===== config.mk =====
export PLATFORM = asap7
export DESIGN_NAME = bus_arbiter_flat
export DESIGN_NICKNAME = d
export VERILOG_FILES = /design/src/rtl/bus_arbiter_if.sv /design/src/rtl/bus_arbiter.sv /design/src/flat_wrapper.sv
export SDC_FILE = /design/constraint.sdc
export NUM_CORES = 1
export LEC_CHECK = 0
export ABC_CLOCK_PERIOD_IN_PS = 750
export BUFFER_PORTS_ARGS = -buffer_cell BUFx2_ASAP7_75t_R
export CORE_MARGIN = 1
export CORE_UTILIZATION = 60
export CORNER = WC
export DETAILED_ROUTE_END_ITERATION = 16
export MAX_ROUTING_LAYER = M5
export PLACE_DENSITY = 0.86
export SYNTH_ARGS = -nofsm -noshare
export SYNTH_HDL_FRONTEND = slang
export SYNTH_SLANG_ARGS = --single-unit

===== constraint.sdc =====
# times in ps, capacitances in fF
create_clock -name clk -period 750 [get_ports clk]
set_clock_uncertainty 20 [all_clocks]
set_input_delay 75 -clock clk [delete_from_list [all_inputs] [get_ports clk]]
set_output_delay 75 -clock clk [all_outputs]
set_load 1 [all_outputs]

===== src/rtl/bus_arbiter_if.sv =====
// Shared bus arbitration signals: per-device requests in, one-hot grant and owner ID out.
// The master side is the arbiter; the slave side is the population of requesters.
interface bus_arbiter_if #(
    parameter int NUM_DEVICES = 8,
    parameter int ID_WIDTH    = 3
);
    logic [NUM_DEVICES-1:0] req;
    logic [NUM_DEVICES-1:0] ack;
    logic [ID_WIDTH-1:0]    owner;
    logic                   owner_valid;
    logic                   timeout;

    modport master (
        input  req,
        output ack,
        output owner,
        output owner_valid,
        output timeout
    );

    modport slave (
        output req,
        input  ack,
        input  owner,
        input  owner_valid,
        input  timeout
    );
endinterface


===== src/rtl/bus_arbiter.sv =====
// Round-robin, non-preemptive bus arbiter with a hold-time limit and a one-cycle
// turnaround state, giving at least two ack-low cycles between consecutive grants.
module bus_arbiter #(
    parameter int NUM_DEVICES = 8,
    parameter int ID_WIDTH    = 3,
    parameter int MAX_HOLD    = 256
) (
    input  logic            clk,
    input  logic            reset_L,
    bus_arbiter_if.master   bus
);

    localparam int NUM_IDS = 2 ** ID_WIDTH;
    localparam int CNT_W   = $clog2(MAX_HOLD) + 1;
    localparam logic [CNT_W-1:0] HOLD_LAST = CNT_W'(MAX_HOLD - 1);
    localparam logic [ID_WIDTH-1:0] LAST_DEV = ID_WIDTH'(NUM_DEVICES - 1);

    typedef enum logic [1:0] {
        IDLE  = 2'd0,
        GRANT = 2'd1,
        TURN  = 2'd2
    } state_e;

    state_e                 state_q, state_d;
    logic [NUM_DEVICES-1:0] ack_q, ack_d;
    logic [ID_WIDTH-1:0]    owner_q, owner_d;
    logic [ID_WIDTH-1:0]    last_owner_q, last_owner_d;
    logic [CNT_W-1:0]       hold_cnt_q, hold_cnt_d;
    logic                   timeout_q, timeout_d;

    logic [NUM_IDS-1:0]     req_ext;
    logic [ID_WIDTH-1:0]    winner;

    // Padding to the full ID space lets req be indexed by owner without a range check.
    assign req_ext = NUM_IDS'(bus.req);

    function automatic logic [ID_WIDTH-1:0] rr_idx(input logic [ID_WIDTH-1:0] base,
                                                   input int step);
        return ID_WIDTH'((int'(base) + step) % NUM_DEVICES);
    endfunction

    // Scan from farthest to nearest so the nearest requester above last_owner wins.
    always_comb begin
        winner = last_owner_q;
        for (int i = NUM_DEVICES; i >= 1; i--) begin
            if (req_ext[rr_idx(last_owner_q, i)]) begin
                winner = rr_idx(last_owner_q, i);
            end
        end
    end

    always_comb begin
        // NOTE: every signal driven here gets a default first, so no path can infer a latch.
        state_d      = state_q;
        ack_d        = ack_q;
        owner_d      = owner_q;
        last_owner_d = last_owner_q;
        hold_cnt_d   = hold_cnt_q;
        timeout_d    = 1'b0;

        case (state_q)
            IDLE: begin
                if (|bus.req) begin
                    ack_d        = NUM_DEVICES'(1) << winner;
                    owner_d      = winner;
                    last_owner_d = winner;
                    hold_cnt_d   = '0;
                    state_d      = GRANT;
                end else begin
                    ack_d = '0;
                end
            end

            GRANT: begin
                if (!req_ext[owner_q]) begin
                    ack_d   = '0;
                    state_d = TURN;
                end else if (MAX_HOLD != 0 && hold_cnt_q == HOLD_LAST) begin
                    ack_d     = '0;
                    timeout_d = 1'b1;
                    state_d   = TURN;
                end else if (hold_cnt_q != '1) begin
                    hold_cnt_d = hold_cnt_q + 1'b1;
                end
            end

            TURN: begin
                ack_d   = '0;
                state_d = IDLE;
            end

            default: begin
                ack_d   = '0;
                state_d = IDLE;
            end
        endcase
    end

    // NOTE: state registers use non-blocking assignments so every flop samples pre-edge values.
    always_ff @(posedge clk or negedge reset_L) begin
        if (!reset_L) begin
            state_q      <= IDLE;
            ack_q        <= '0;
            owner_q      <= '0;
            last_owner_q <= LAST_DEV;
            hold_cnt_q   <= '0;
            timeout_q    <= 1'b0;
        end else begin
            state_q      <= state_d;
            ack_q        <= ack_d;
            owner_q      <= owner_d;
            last_owner_q <= last_owner_d;
            hold_cnt_q   <= hold_cnt_d;
            timeout_q    <= timeout_d;
        end
    end

    assign bus.ack         = ack_q;
    assign bus.owner       = owner_q;
    assign bus.owner_valid = |ack_q;
    assign bus.timeout     = timeout_q;

endmodule


===== src/flat_wrapper.sv =====
// flat-port wrapper written by rule: the top's interface ports become plain ports
module bus_arbiter_flat 
#(
    parameter int NUM_DEVICES = 8,
    parameter int ID_WIDTH    = 3,
    parameter int MAX_HOLD    = 256
)
  (clk, reset_L, bus_req, bus_ack, bus_owner, bus_owner_valid, bus_timeout);
  bus_arbiter_if #(.NUM_DEVICES(NUM_DEVICES), .ID_WIDTH(ID_WIDTH)) bus_i ();
  input  logic clk;
  input  logic reset_L;
  input wire logic [$bits(bus_i.req)-1:0] bus_req;
  output wire logic [$bits(bus_i.ack)-1:0] bus_ack;
  output wire logic [$bits(bus_i.owner)-1:0] bus_owner;
  output wire logic [$bits(bus_i.owner_valid)-1:0] bus_owner_valid;
  output wire logic [$bits(bus_i.timeout)-1:0] bus_timeout;
  assign bus_i.req = bus_req;
  assign bus_ack = bus_i.ack;
  assign bus_owner = bus_i.owner;
  assign bus_owner_valid = bus_i.owner_valid;
  assign bus_timeout = bus_i.timeout;
  bus_arbiter #(.NUM_DEVICES(NUM_DEVICES), .ID_WIDTH(ID_WIDTH), .MAX_HOLD(MAX_HOLD)) u_core (.clk(clk), .reset_L(reset_L), .bus(bus_i));
endmodule

===== asap7_excerpts/config.mk =====
# From asap7/config.mk (excerpt)
# A value set with ?= is a default, which the design's own settings replace.
export DONT_USE_CELLS          = *x1p*_ASAP7* *xp*_ASAP7*
export DONT_USE_CELLS          += SDF* ICG*
export PLACE_DENSITY ?= 0.60
export MIN_ROUTING_LAYER       ?= M2
export MIN_CLK_ROUTING_LAYER   ?= M4
export MAX_ROUTING_LAYER       ?= M7

===== asap7_excerpts/tech.lef =====
# From asap7/lef/asap7_tech_1x_201209.lef (excerpt)
LAYER M1
  TYPE ROUTING ;
  DIRECTION VERTICAL ;
  PITCH 0.036 ;
  WIDTH 0.018 ;
END M1
LAYER M2
  TYPE ROUTING ;
  DIRECTION HORIZONTAL ;
  WIDTH 0.018 ;
  PITCH 0.045 0.036 ;
END M2
LAYER M3
  TYPE ROUTING ;
  DIRECTION VERTICAL ;
  PITCH 0.036 ;
  WIDTH 0.018 ;
END M3
LAYER M4
  TYPE ROUTING ;
  DIRECTION HORIZONTAL ;
  PITCH 0.048 ;
  WIDTH 0.024 ;
END M4
LAYER M5
  TYPE ROUTING ;
  DIRECTION VERTICAL ;
  PITCH 0.048 ;
  WIDTH 0.024 ;
END M5
LAYER M6
  TYPE ROUTING ;
  DIRECTION HORIZONTAL ;
  PITCH 0.064 ;
  WIDTH 0.032 ;
END M6
LAYER M7
  TYPE ROUTING ;
  DIRECTION VERTICAL ;
  PITCH 0.064 ;
  WIDTH 0.032 ;
  TYPE ROUTING ;
  DIRECTION VERTICAL ;
END M7
# From asap7/lef/asap7sc7p5t_28_R_1x_220121a.lef (excerpt)
SITE asap7sc7p5t
  CLASS CORE ;
  SIZE 0.054 BY 0.270 ;
END asap7sc7p5t

===== asap7_excerpts/setRC.tcl =====
# From asap7/setRC.tcl (excerpt)
# kohm/um and fF/um, for estimates until the routed wires are extracted.
set_layer_rc -layer M2 -resistance 4.62311E-02 -capacitance 1.84542E-01
set_layer_rc -layer M3 -resistance 3.63251E-02 -capacitance 1.53955E-01
set_layer_rc -layer M4 -resistance 2.03083E-02 -capacitance 1.89434E-01
set_layer_rc -layer M5 -resistance 1.93005E-02 -capacitance 1.71593E-01
set_layer_rc -layer M6 -resistance 1.18619E-02 -capacitance 1.76146E-01
set_layer_rc -layer M7 -resistance 1.25311E-02 -capacitance 1.47030E-01
set_wire_rc -signal -resistance 3.23151E-02 -capacitance 1.73323E-01
set_wire_rc -clock -resistance 5.13971E-02 -capacitance 1.44549E-01

===== asap7_excerpts/cells.lib =====
/* Parts of the Liberty data used for synthesis and timing (excerpt, values as in the source). It
   holds, for a selection of cell families, the type with the most total area after synthesis. Some
   cells of the worst setup path after layout are included. Delay tables are given for some arcs of
   that path, cut to the rows and columns near its slews and loads. Of an arc's conditions, only
   those that set its delay on the path are kept. The other tables are samples, cut to their first
   index points. All files have the units and conditions of the first. Other cells, attributes and
   tables are omitted. */
/* asap7/lib/NLDM/asap7sc7p5t_AO_RVT_SS_nldm_211120.lib.gz */
library (asap7sc7p5t_AO_RVT_SS_nldm_211120) {
  delay_model : table_lookup;
  capacitive_load_unit (1,ff);
  leakage_power_unit : "1pW";
  time_unit : "1ps";
  voltage_unit : "1V";
  input_threshold_pct_fall : 50;
  input_threshold_pct_rise : 50;
  nom_temperature : 100;
  nom_voltage : 0.63;
  output_threshold_pct_fall : 50;
  output_threshold_pct_rise : 50;
  slew_lower_threshold_pct_fall : 10;
  slew_lower_threshold_pct_rise : 10;
  slew_upper_threshold_pct_fall : 90;
  slew_upper_threshold_pct_rise : 90;
  operating_conditions (PVT_0P63V_100C) {
    process : 1;
    temperature : 100;
    voltage : 0.63;
  }
  lu_table_template (delay_template_7x7_x1) {
    variable_1 : input_net_transition;
    variable_2 : total_output_net_capacitance;
  }
  cell (AO21x1_ASAP7_75t_R) {
    area : 0.08748;
    leakage_power () {
      value : 1595.57;
    }
    pin (Y) {
      direction : output;
      function : "(A1 * A2) + (B)";
      max_capacitance : 46.08;
    }
    pin (A1) {
      direction : input;
      capacitance : 0.514506;
    }
    pin (A2) {
      direction : input;
      capacitance : 0.528252;
    }
    pin (B) {
      direction : input;
      capacitance : 0.529141;
    }
  }
  cell (AO32x1_ASAP7_75t_R) {
    area : 0.11664;
    pin (Y) {
      direction : output;
      function : "(A1 * A2 * A3) + (B1 * B2)";
      max_capacitance : 46.08;
      timing () {
        related_pin : "A1";
        timing_sense : positive_unate;
        timing_type : combinational;
        when : "(A2 * A3 * B1 * !B2)";
        cell_rise (delay_template_7x7_x1) {
          index_1 ("10, 20, 40, 80");
          index_2 ("0.72, 1.44");
          values ( \
            "33.7883, 39.6965", \
            "36.8552, 42.7514", \
            "42.9013, 48.8006", \
            "52.1358, 58.2105" \
          );
        }
      }
    }
    pin (A1) {
      direction : input;
      capacitance : 0.466978;
    }
    pin (A2) {
      direction : input;
      capacitance : 0.382854;
    }
    pin (A3) {
      direction : input;
      capacitance : 0.431154;
    }
    pin (B1) {
      direction : input;
      capacitance : 0.415392;
    }
    pin (B2) {
      direction : input;
      capacitance : 0.373094;
    }
  }
}
/* asap7/lib/NLDM/asap7sc7p5t_INVBUF_RVT_SS_nldm_220122.lib.gz */
library (asap7sc7p5t_INVBUF_RVT_SS_nldm_211120) {
  lu_table_template (delay_template_7x7_x1) {
    variable_1 : input_net_transition;
    variable_2 : total_output_net_capacitance;
  }
  cell (BUFx2_ASAP7_75t_R) {
    area : 0.0729;
    pin (Y) {
      direction : output;
      function : "A";
      max_capacitance : 92.16;
      timing () {
        related_pin : "A";
        timing_sense : positive_unate;
        timing_type : combinational;
        cell_rise (delay_template_7x7_x1) {
          index_1 ("80, 160");
          index_2 ("5.76, 11.52");
          values ( \
            "62.1418, 80.8792", \
            "76.5867, 95.437" \
          );
        }
      }
    }
    pin (A) {
      direction : input;
      capacitance : 0.5065;
    }
  }
}
/* asap7/lib/NLDM/asap7sc7p5t_OA_RVT_SS_nldm_211120.lib.gz */
library (asap7sc7p5t_OA_RVT_SS_nldm_211120) {
  lu_table_template (delay_template_7x7_x1) {
    variable_1 : input_net_transition;
    variable_2 : total_output_net_capacitance;
  }
  cell (OA211x2_ASAP7_75t_R) {
    area : 0.11664;
    leakage_power () {
      value : 2244.72;
    }
    pin (Y) {
      direction : output;
      function : "(A1 * B * C) + (A2 * B * C)";
      max_capacitance : 92.16;
      timing () {
        related_pin : "C";
        timing_sense : positive_unate;
        timing_type : combinational;
        when : "(A1 * A2 * B)";
        cell_fall (delay_template_7x7_x1) {
          index_1 ("5, 10, 20");
          index_2 ("1.44, 2.88, 5.76");
          values ( \
            "55.3076, 61.622, 71.4805", \
            "56.8892, 63.1709, 73.0247", \
            "60.2558, 66.5479, 76.3532" \
          );
        }
      }
    }
    pin (A1) {
      direction : input;
      capacitance : 0.452518;
    }
    pin (A2) {
      direction : input;
      capacitance : 0.481403;
    }
    pin (B) {
      direction : input;
      capacitance : 0.364942;
    }
    pin (C) {
      direction : input;
      capacitance : 0.375156;
    }
  }
}
/* asap7/lib/NLDM/asap7sc7p5t_SEQ_RVT_SS_nldm_220123.lib */
library (asap7sc7p5t_SEQ_RVT_SS_nldm_220123) {
  lu_table_template (delay_template_7x7) {
    variable_1 : input_net_transition;
    variable_2 : total_output_net_capacitance;
  }
  power_lut_template (passive_power_template_7x1) {
    variable_1 : input_transition_time;
  }
  cell (DFFASRHQNx1_ASAP7_75t_R) {
    area : 0.37908;
    leakage_power () {
      value : 4004.39;
    }
    pin (QN) {
      direction : output;
      function : "IQN";
      max_capacitance : 46.08;
      timing () {
        related_pin : "CLK";
        timing_sense : non_unate;
        timing_type : rising_edge;
        cell_rise (delay_template_7x7) {
          index_1 ("40, 80, 160");
          index_2 ("5.76, 11.52");
          values ( \
            "131.846, 170.7", \
            "142.748, 181.592", \
            "158.144, 196.988" \
          );
        }
      }
    }
    pin (CLK) {
      direction : input;
      capacitance : 0.433982;
      internal_power () {
        when : "(!D * !RESETN * !SETN * !QN)";
        rise_power (passive_power_template_7x1) {
          index_1 ("5, 10");
          values ( \
            "0.212268, 0.210696" \
          );
        }
      }
    }
    pin (D) {
      direction : input;
      capacitance : 0.527811;
    }
    pin (RESETN) {
      direction : input;
      capacitance : 0.704025;
    }
    pin (SETN) {
      direction : input;
      capacitance : 1.02641;
    }
    ff (IQN,IQNN) {
      clear : "!SETN";
      clocked_on : "CLK";
      next_state : "!D";
      preset : "!RESETN";
    }
  }
}
/* asap7/lib/NLDM/asap7sc7p5t_SIMPLE_RVT_SS_nldm_211120.lib.gz */
library (asap7sc7p5t_SIMPLE_RVT_SS_nldm_211120) {
  lu_table_template (delay_template_7x7_x1) {
    variable_1 : input_net_transition;
    variable_2 : total_output_net_capacitance;
  }
  cell (AND2x2_ASAP7_75t_R) {
    area : 0.08748;
    pin (Y) {
      direction : output;
      function : "(A * B)";
      max_capacitance : 92.16;
      timing () {
        related_pin : "B";
        timing_sense : positive_unate;
        timing_type : combinational;
        cell_rise (delay_template_7x7_x1) {
          index_1 ("40, 80");
          index_2 ("1.44, 2.88, 5.76");
          values ( \
            "39.1545, 44.7979, 54.791", \
            "48.3686, 54.1786, 64.3634" \
          );
        }
      }
    }
    pin (A) {
      direction : input;
      capacitance : 0.447496;
    }
    pin (B) {
      direction : input;
      capacitance : 0.490388;
    }
  }
  cell (AND3x1_ASAP7_75t_R) {
    area : 0.08748;
    pin (Y) {
      direction : output;
      function : "(A * B * C)";
      max_capacitance : 46.08;
      timing () {
        related_pin : "A";
        timing_sense : positive_unate;
        timing_type : combinational;
        cell_rise (delay_template_7x7_x1) {
          index_1 ("80, 160");
          index_2 ("0.72, 1.44");
          values ( \
            "51.2541, 57.2655", \
            "64.2065, 70.3738" \
          );
        }
      }
    }
    pin (A) {
      direction : input;
      capacitance : 0.548668;
    }
    pin (B) {
      direction : input;
      capacitance : 0.511133;
    }
    pin (C) {
      direction : input;
      capacitance : 0.510343;
    }
  }
  cell (NAND2x1_ASAP7_75t_R) {
    area : 0.08748;
    leakage_power () {
      value : 1019.9;
    }
    pin (Y) {
      direction : output;
      function : "(!A) + (!B)";
      max_capacitance : 46.08;
      timing () {
        related_pin : "A";
        timing_sense : negative_unate;
        timing_type : combinational;
        cell_fall (delay_template_7x7_x1) {
          index_1 ("20, 40, 80");
          index_2 ("0.72, 1.44, 2.88");
          values ( \
            "14.6827, 18.1063, 24.5065", \
            "18.3263, 22.4295, 29.7093", \
            "23.3257, 28.7459, 37.6811" \
          );
        }
      }
    }
    pin (A) {
      direction : input;
      capacitance : 0.924899;
    }
    pin (B) {
      direction : input;
      capacitance : 0.924444;
    }
  }
}

Use of the excerpt's cells after synthesis
Cells by type: DFFASRHQNx1 (count 26, total area 9.856 sq um); OA211x2 (count 20, total area 2.333 sq um); NAND2x1 (count 24, total area 2.100 sq um); AO21x1 (count 17, total area 1.487 sq um); AO32x1 (count 9, total area 1.050 sq um); AND2x2 (count 8, total area 0.700 sq um); AND3x1 (count 5, total area 0.437 sq um); BUFx2 (count 2, total area 0.146 sq um); types not in the excerpt (34) (count 148, total area 15.396 sq um); total (count 259, total area 33.505 sq um).

Worst setup path after layout, arc by arc
With extracted wires. A load is pins plus wire; the timer also models wire resistance, so a delay can differ from the table's value at that load.

Path kind: register to register. Clock arrival at the launching flip-flop: 75.2 ps.

Arcs: DFFASRHQNx1 (timing arc CLK->QN, edges rise->rise, input wire delay 0.0 ps, slew at the input 67.1 ps, fanout 9, load 6.65 fF, arc delay 145.1 ps, arrival at the output 220.2 ps); BUFx2 (timing arc A->Y, edges rise->rise, input wire delay 0.2 ps, slew at the input 115.7 ps, fanout 13, load 9.29 fF, arc delay 79.5 ps, arrival at the output 300.0 ps); NAND2x1 (timing arc A->Y, edges rise->fall, input wire delay 1.4 ps, slew at the input 75.8 ps, fanout 1, load 0.46 fF, arc delay 20.9 ps, arrival at the output 322.2 ps); OA211x2 (timing arc C->Y, edges fall->fall, input wire delay 0.0 ps, slew at the input 17.4 ps, fanout 2, load 1.79 fF, arc delay 60.9 ps, arrival at the output 383.1 ps); AOI21x1 (timing arc B->Y, edges fall->rise, input wire delay 0.1 ps, slew at the input 26.0 ps, fanout 4, load 3.76 fF, arc delay 40.8 ps, arrival at the output 424.0 ps); AND2x2 (timing arc B->Y, edges rise->rise, input wire delay 0.6 ps, slew at the input 65.7 ps, fanout 2, load 1.22 fF, arc delay 44.2 ps, arrival at the output 468.8 ps); AO221x2 (timing arc A2->Y, edges rise->rise, input wire delay 0.0 ps, slew at the input 18.3 ps, fanout 3, load 3.79 fF, arc delay 57.9 ps, arrival at the output 526.8 ps); AO21x1 (timing arc A2->Y, edges rise->rise, input wire delay 0.6 ps, slew at the input 40.7 ps, fanout 7, load 5.16 fF, arc delay 64.4 ps, arrival at the output 591.7 ps); AND3x1 (timing arc A->Y, edges rise->rise, input wire delay 0.4 ps, slew at the input 81.9 ps, fanout 2, load 1.15 fF, arc delay 55.1 ps, arrival at the output 647.2 ps); AO32x1 (timing arc A1->Y, edges rise->rise, input wire delay 0.1 ps, slew at the input 27.6 ps, fanout 1, load 1.03 fF, arc delay 41.6 ps, arrival at the output 689.0 ps).

Data arrival time: 689.1 ps. Required time: 778.9 ps. Slack: 89.8 ps.

==> results <==
- After detailed routing, the number of vias per cell comes to 7.16.
- Traced cell by cell, the critical path runs through BUFx2 > NAND2x1 > OA211x2 > AOI21x1 > AND2x2 > AO221x2 > AO21x1 > AND3x1 > AO32x1.
- The total clock buffers created by CTS is 3.
- After synthesis, the netlist uses 42 different library cells.
- The clock sink count is 26.
- In the final layout, the share of cells above drive strength 1 is 0.330.
- The half-perimeter wire length after placement is 480 microns.
- STA classifies the critical path startpoint as a register.
- The first global-routing pass estimated 1000 microns of wire.
- The sequential fraction of the synthesis area is 0.294.
- Entering global routing, the biggest net connects 32 pins.
- The slowest stage of the critical path is the DFFASRHQNx1_ASAP7_75t_R cell.
- TritonCTS built the clock tree.
- After detailed routing, the average wire length per cell comes to 1.75 microns.
- In the routed design, unresolved DRC markers number 0.
- The global route total overflow is 0.
- The run finished with clean final reports.
- After the first detailed-routing iteration, the DRC count stood at 53.
- The core region is 53.9 sq um.
- The relative slew slack is 0.448.
- 0 antenna diodes ended up in the layout.
- The average cell area after synthesis is 0.129 sq um.
- The post-placement setup slack is 104 ps.
- The clock transition time at the flip-flop clock pins of the worst setup and hold paths is 67 ps.
- Counting flops and latches in the post-synthesis netlist gives 26.
- The floorplan die area is 89.7 sq um.
- The worst-path maximum fanout is 13.
- In the global route stage, overall resource usage came out at 0.111.
- The boundary pin count is 23.
- The y dimension of the die is 9.47 microns.
- For this configuration, the core starts out at a cell density of 0.621.
- The classification of the worst-slack hold path is primary input to asynchronous set/reset pin.
- The clock latency reported for the late side of the worst-skew pair is 76 ps.
- The data required time of the worst path is 779 ps.
- The post-synthesis instance area is 33.5 sq um.
- The number of max-capacitance violations reported is 0.
- The first-pass detailed-route iteration total is 3.
- The arrival time of data at the critical path endpoint is 689 ps.
- The buffer cell driving the clock tree root is BUFx2_ASAP7_75t_R.
- The cell taking the most area after synthesis is DFFASRHQNx1_ASAP7_75t_R.
- In the synthesized netlist, the cells that appear most often are INVx1_ASAP7_75t_R, DFFASRHQNx1_ASAP7_75t_R, NAND2x1_ASAP7_75t_R.
- Setup violations remaining at the end of the flow were counted as 0.
- The critical path is of the register to register type.
- STA classifies the critical path endpoint as a register.
- The hold slack is 19.0 ps.
- The area fraction of the dominant cell type after synthesis is 0.294.
- At the end of routability-driven placement, the weighted congestion stood at 0.591.
- Of all flip-flops after synthesis, the portion carrying an async set or reset was 1.00.
- The post-layout net count is 305.
- The post-route setup TNS is 0 ps.
- The count of port buffers added during placement is 22.
- The number of global-route vias before repair is 2,252.
- The family with the most delay on the worst path is compound AO/OA/AOI/OAI gates.
- The minimum clock period is 660 ps.
- Measured along the x axis, the die boundary spans 9.47 microns.
- In this design, the stage delay of the slowest critical-path cell is 145 ps.
- The total buffers and inverters traversed by the critical path is 1.
- For this run, the number of Yosys warnings is 1.
- The site row count is 27.
- The final number of max-transition violations was 0.
- The final-report hold violation count is 0.
- Sorting the synthesized cells by area gives the leading types as DFFASRHQNx1_ASAP7_75t_R, OA211x2_ASAP7_75t_R, NAND2x1_ASAP7_75t_R, AO21x1_ASAP7_75t_R, OR3x1_ASAP7_75t_R.
- For this run, the share of the core covered by cells in the final layout is 0.669.
- The minimum setup slack in the final design is 89.8 ps.
- Across all layers, the routed design uses 2,491 vias.
- The number of instances in the synthesized netlist is 259.
- The count of antenna-violating nets left after detailed routing is 0.
- In the synthesized netlist the dominant register cell turns out to be DFFASRHQNx1_ASAP7_75t_R.
- The transition at the pin with the smallest max-transition slack is 177 ps.
- The detailed-route wire length is 608 microns.
- The number of buffers on the longest clock path is 2.
- Setup repair after global routing left no endpoint under its margin.
- The post-cts repair resize count is 0.
- From synthesis to final layout, the design area changed by 7.70%.
- In this run the number of H-tree levels came out at 1.
- Among all cell types in the netlist, the one instantiated most often is INVx1_ASAP7_75t_R.
- The post-CTS repair timing setup buffer count is 0.
- Of the available clock period, the critical path in the final layout requires 0.880.
- Derived from the worst setup path, the maximum achievable clock frequency is 1.51 GHz.
what timing repair did:
action	in CTS	in global routing
endpoints found under the setup margin	0	0
hold endpoints to repair	23	0
hold buffers	1	0
path summary, 6_finish.rpt:
kind | from | end | slack [ps] | depth (start not counted)
worst max-delay path | u_core.last_owner_q[0]$_DFFE_PN1P_ | u_core.bus.ack[6]$_DFFE_PN0P_ | 90 | 9
min in group clk | u_core.bus.owner[2]$_DFFE_PN0P_ | u_core.bus.owner[2]$_DFFE_PN0P_ | 66 | 1
max in group asynchronous | reset_L | u_core.last_owner_q[2]$_DFFE_PN1P_ | 601 | 2
worst min register to register | u_core.bus.owner[2]$_DFFE_PN0P_ | u_core.bus.owner[2]$_DFFE_PN0P_ | 66 | 1
worst max register to register | u_core.last_owner_q[0]$_DFFE_PN1P_ | u_core.bus.ack[6]$_DFFE_PN0P_ | 90 | 9
worst min-delay path | reset_L | u_core.hold_cnt_q[2]$_DFFE_PN0P_ | 19 | 2
metrics by stage:
stage               area [sq um]  instances
global route                36.1        348
floorplan                   34.6        284
detailed placement          35.7        343
finish                      36.1        348
global placement            35.7        343
CTS                         36.1        348
kinds of logic after synthesis:
family	Yosys count	synth area share
AOI/OAI and AO/OA	84	0.289
xor gates and xnor gates	7	0.0335
buffers and inverters	51	0.111
DFF	26	0.294
other	1	0.00131
and+or+nand+nor	90	0.272
registers in the layout, summed over array words and instances (netlist names):
| signal | count |
|---|---|
| u_core.bus.owner | 3 |
| u_core.last_owner_q | 3 |
| u_core.bus.timeout | 1 |
| u_core.state_q | 2 |
| u_core.bus.ack | 8 |
| u_core.hold_cnt_q | 9 |
worst reg2reg max path, stage delays in order (launching register included):
cell and delay (ps):
DFFASRHQNx1_ASAP7_75t_R 145, BUFx2_ASAP7_75t_R 80, NAND2x1_ASAP7_75t_R 22, OA211x2_ASAP7_75t_R 61, AOI21x1_ASAP7_75t_R 41, AND2x2_ASAP7_75t_R 45
AO221x2_ASAP7_75t_R 58, AO21x1_ASAP7_75t_R 65, AND3x1_ASAP7_75t_R 56, AO32x1_ASAP7_75t_R 42
area by class of cell:
cell class,instances,area (sq um)
timing repair buffer,27,1.98
clock buffer,3,0.219
clock inverter,1,0.0729
sequential,26,9.86
fill,305,17.8
tie,26,1.14
tap,54,1.57
inverter,30,1.36
multi-input combinational,181,19.9
routing by layer:
metal  vias to the layer above  share of wire  GRT usage  wire [microns]
M3                         170           0.48      0.168             293
M6                           0              0          -               0
M5                           0         0.0099     0.0121               6
M7                           -              0          -               0
M4                          11           0.13     0.0328              79
M1                         972              -          -               -
M2                        1338           0.38      0.203             228
layout by cell type (no fill, tap or decap), drive strengths merged, types with 5 or more instances in the layout:
cell       instances
AND3               5
AO21              17
DFFASRHQN         26
OR4                5
NOR2               5
OA211             20
AND2               9
XNOR2              6
AND4               5
NAND2             25
OA21              12
TIEHI             26
AO32               9
BUF               30
INV               31
OAI21             10
OR3               17
OR2                5
AOI21              6
Power is not shown: default switching activity piles up to over one toggle a cycle in this logic, so the estimate is an artifact.
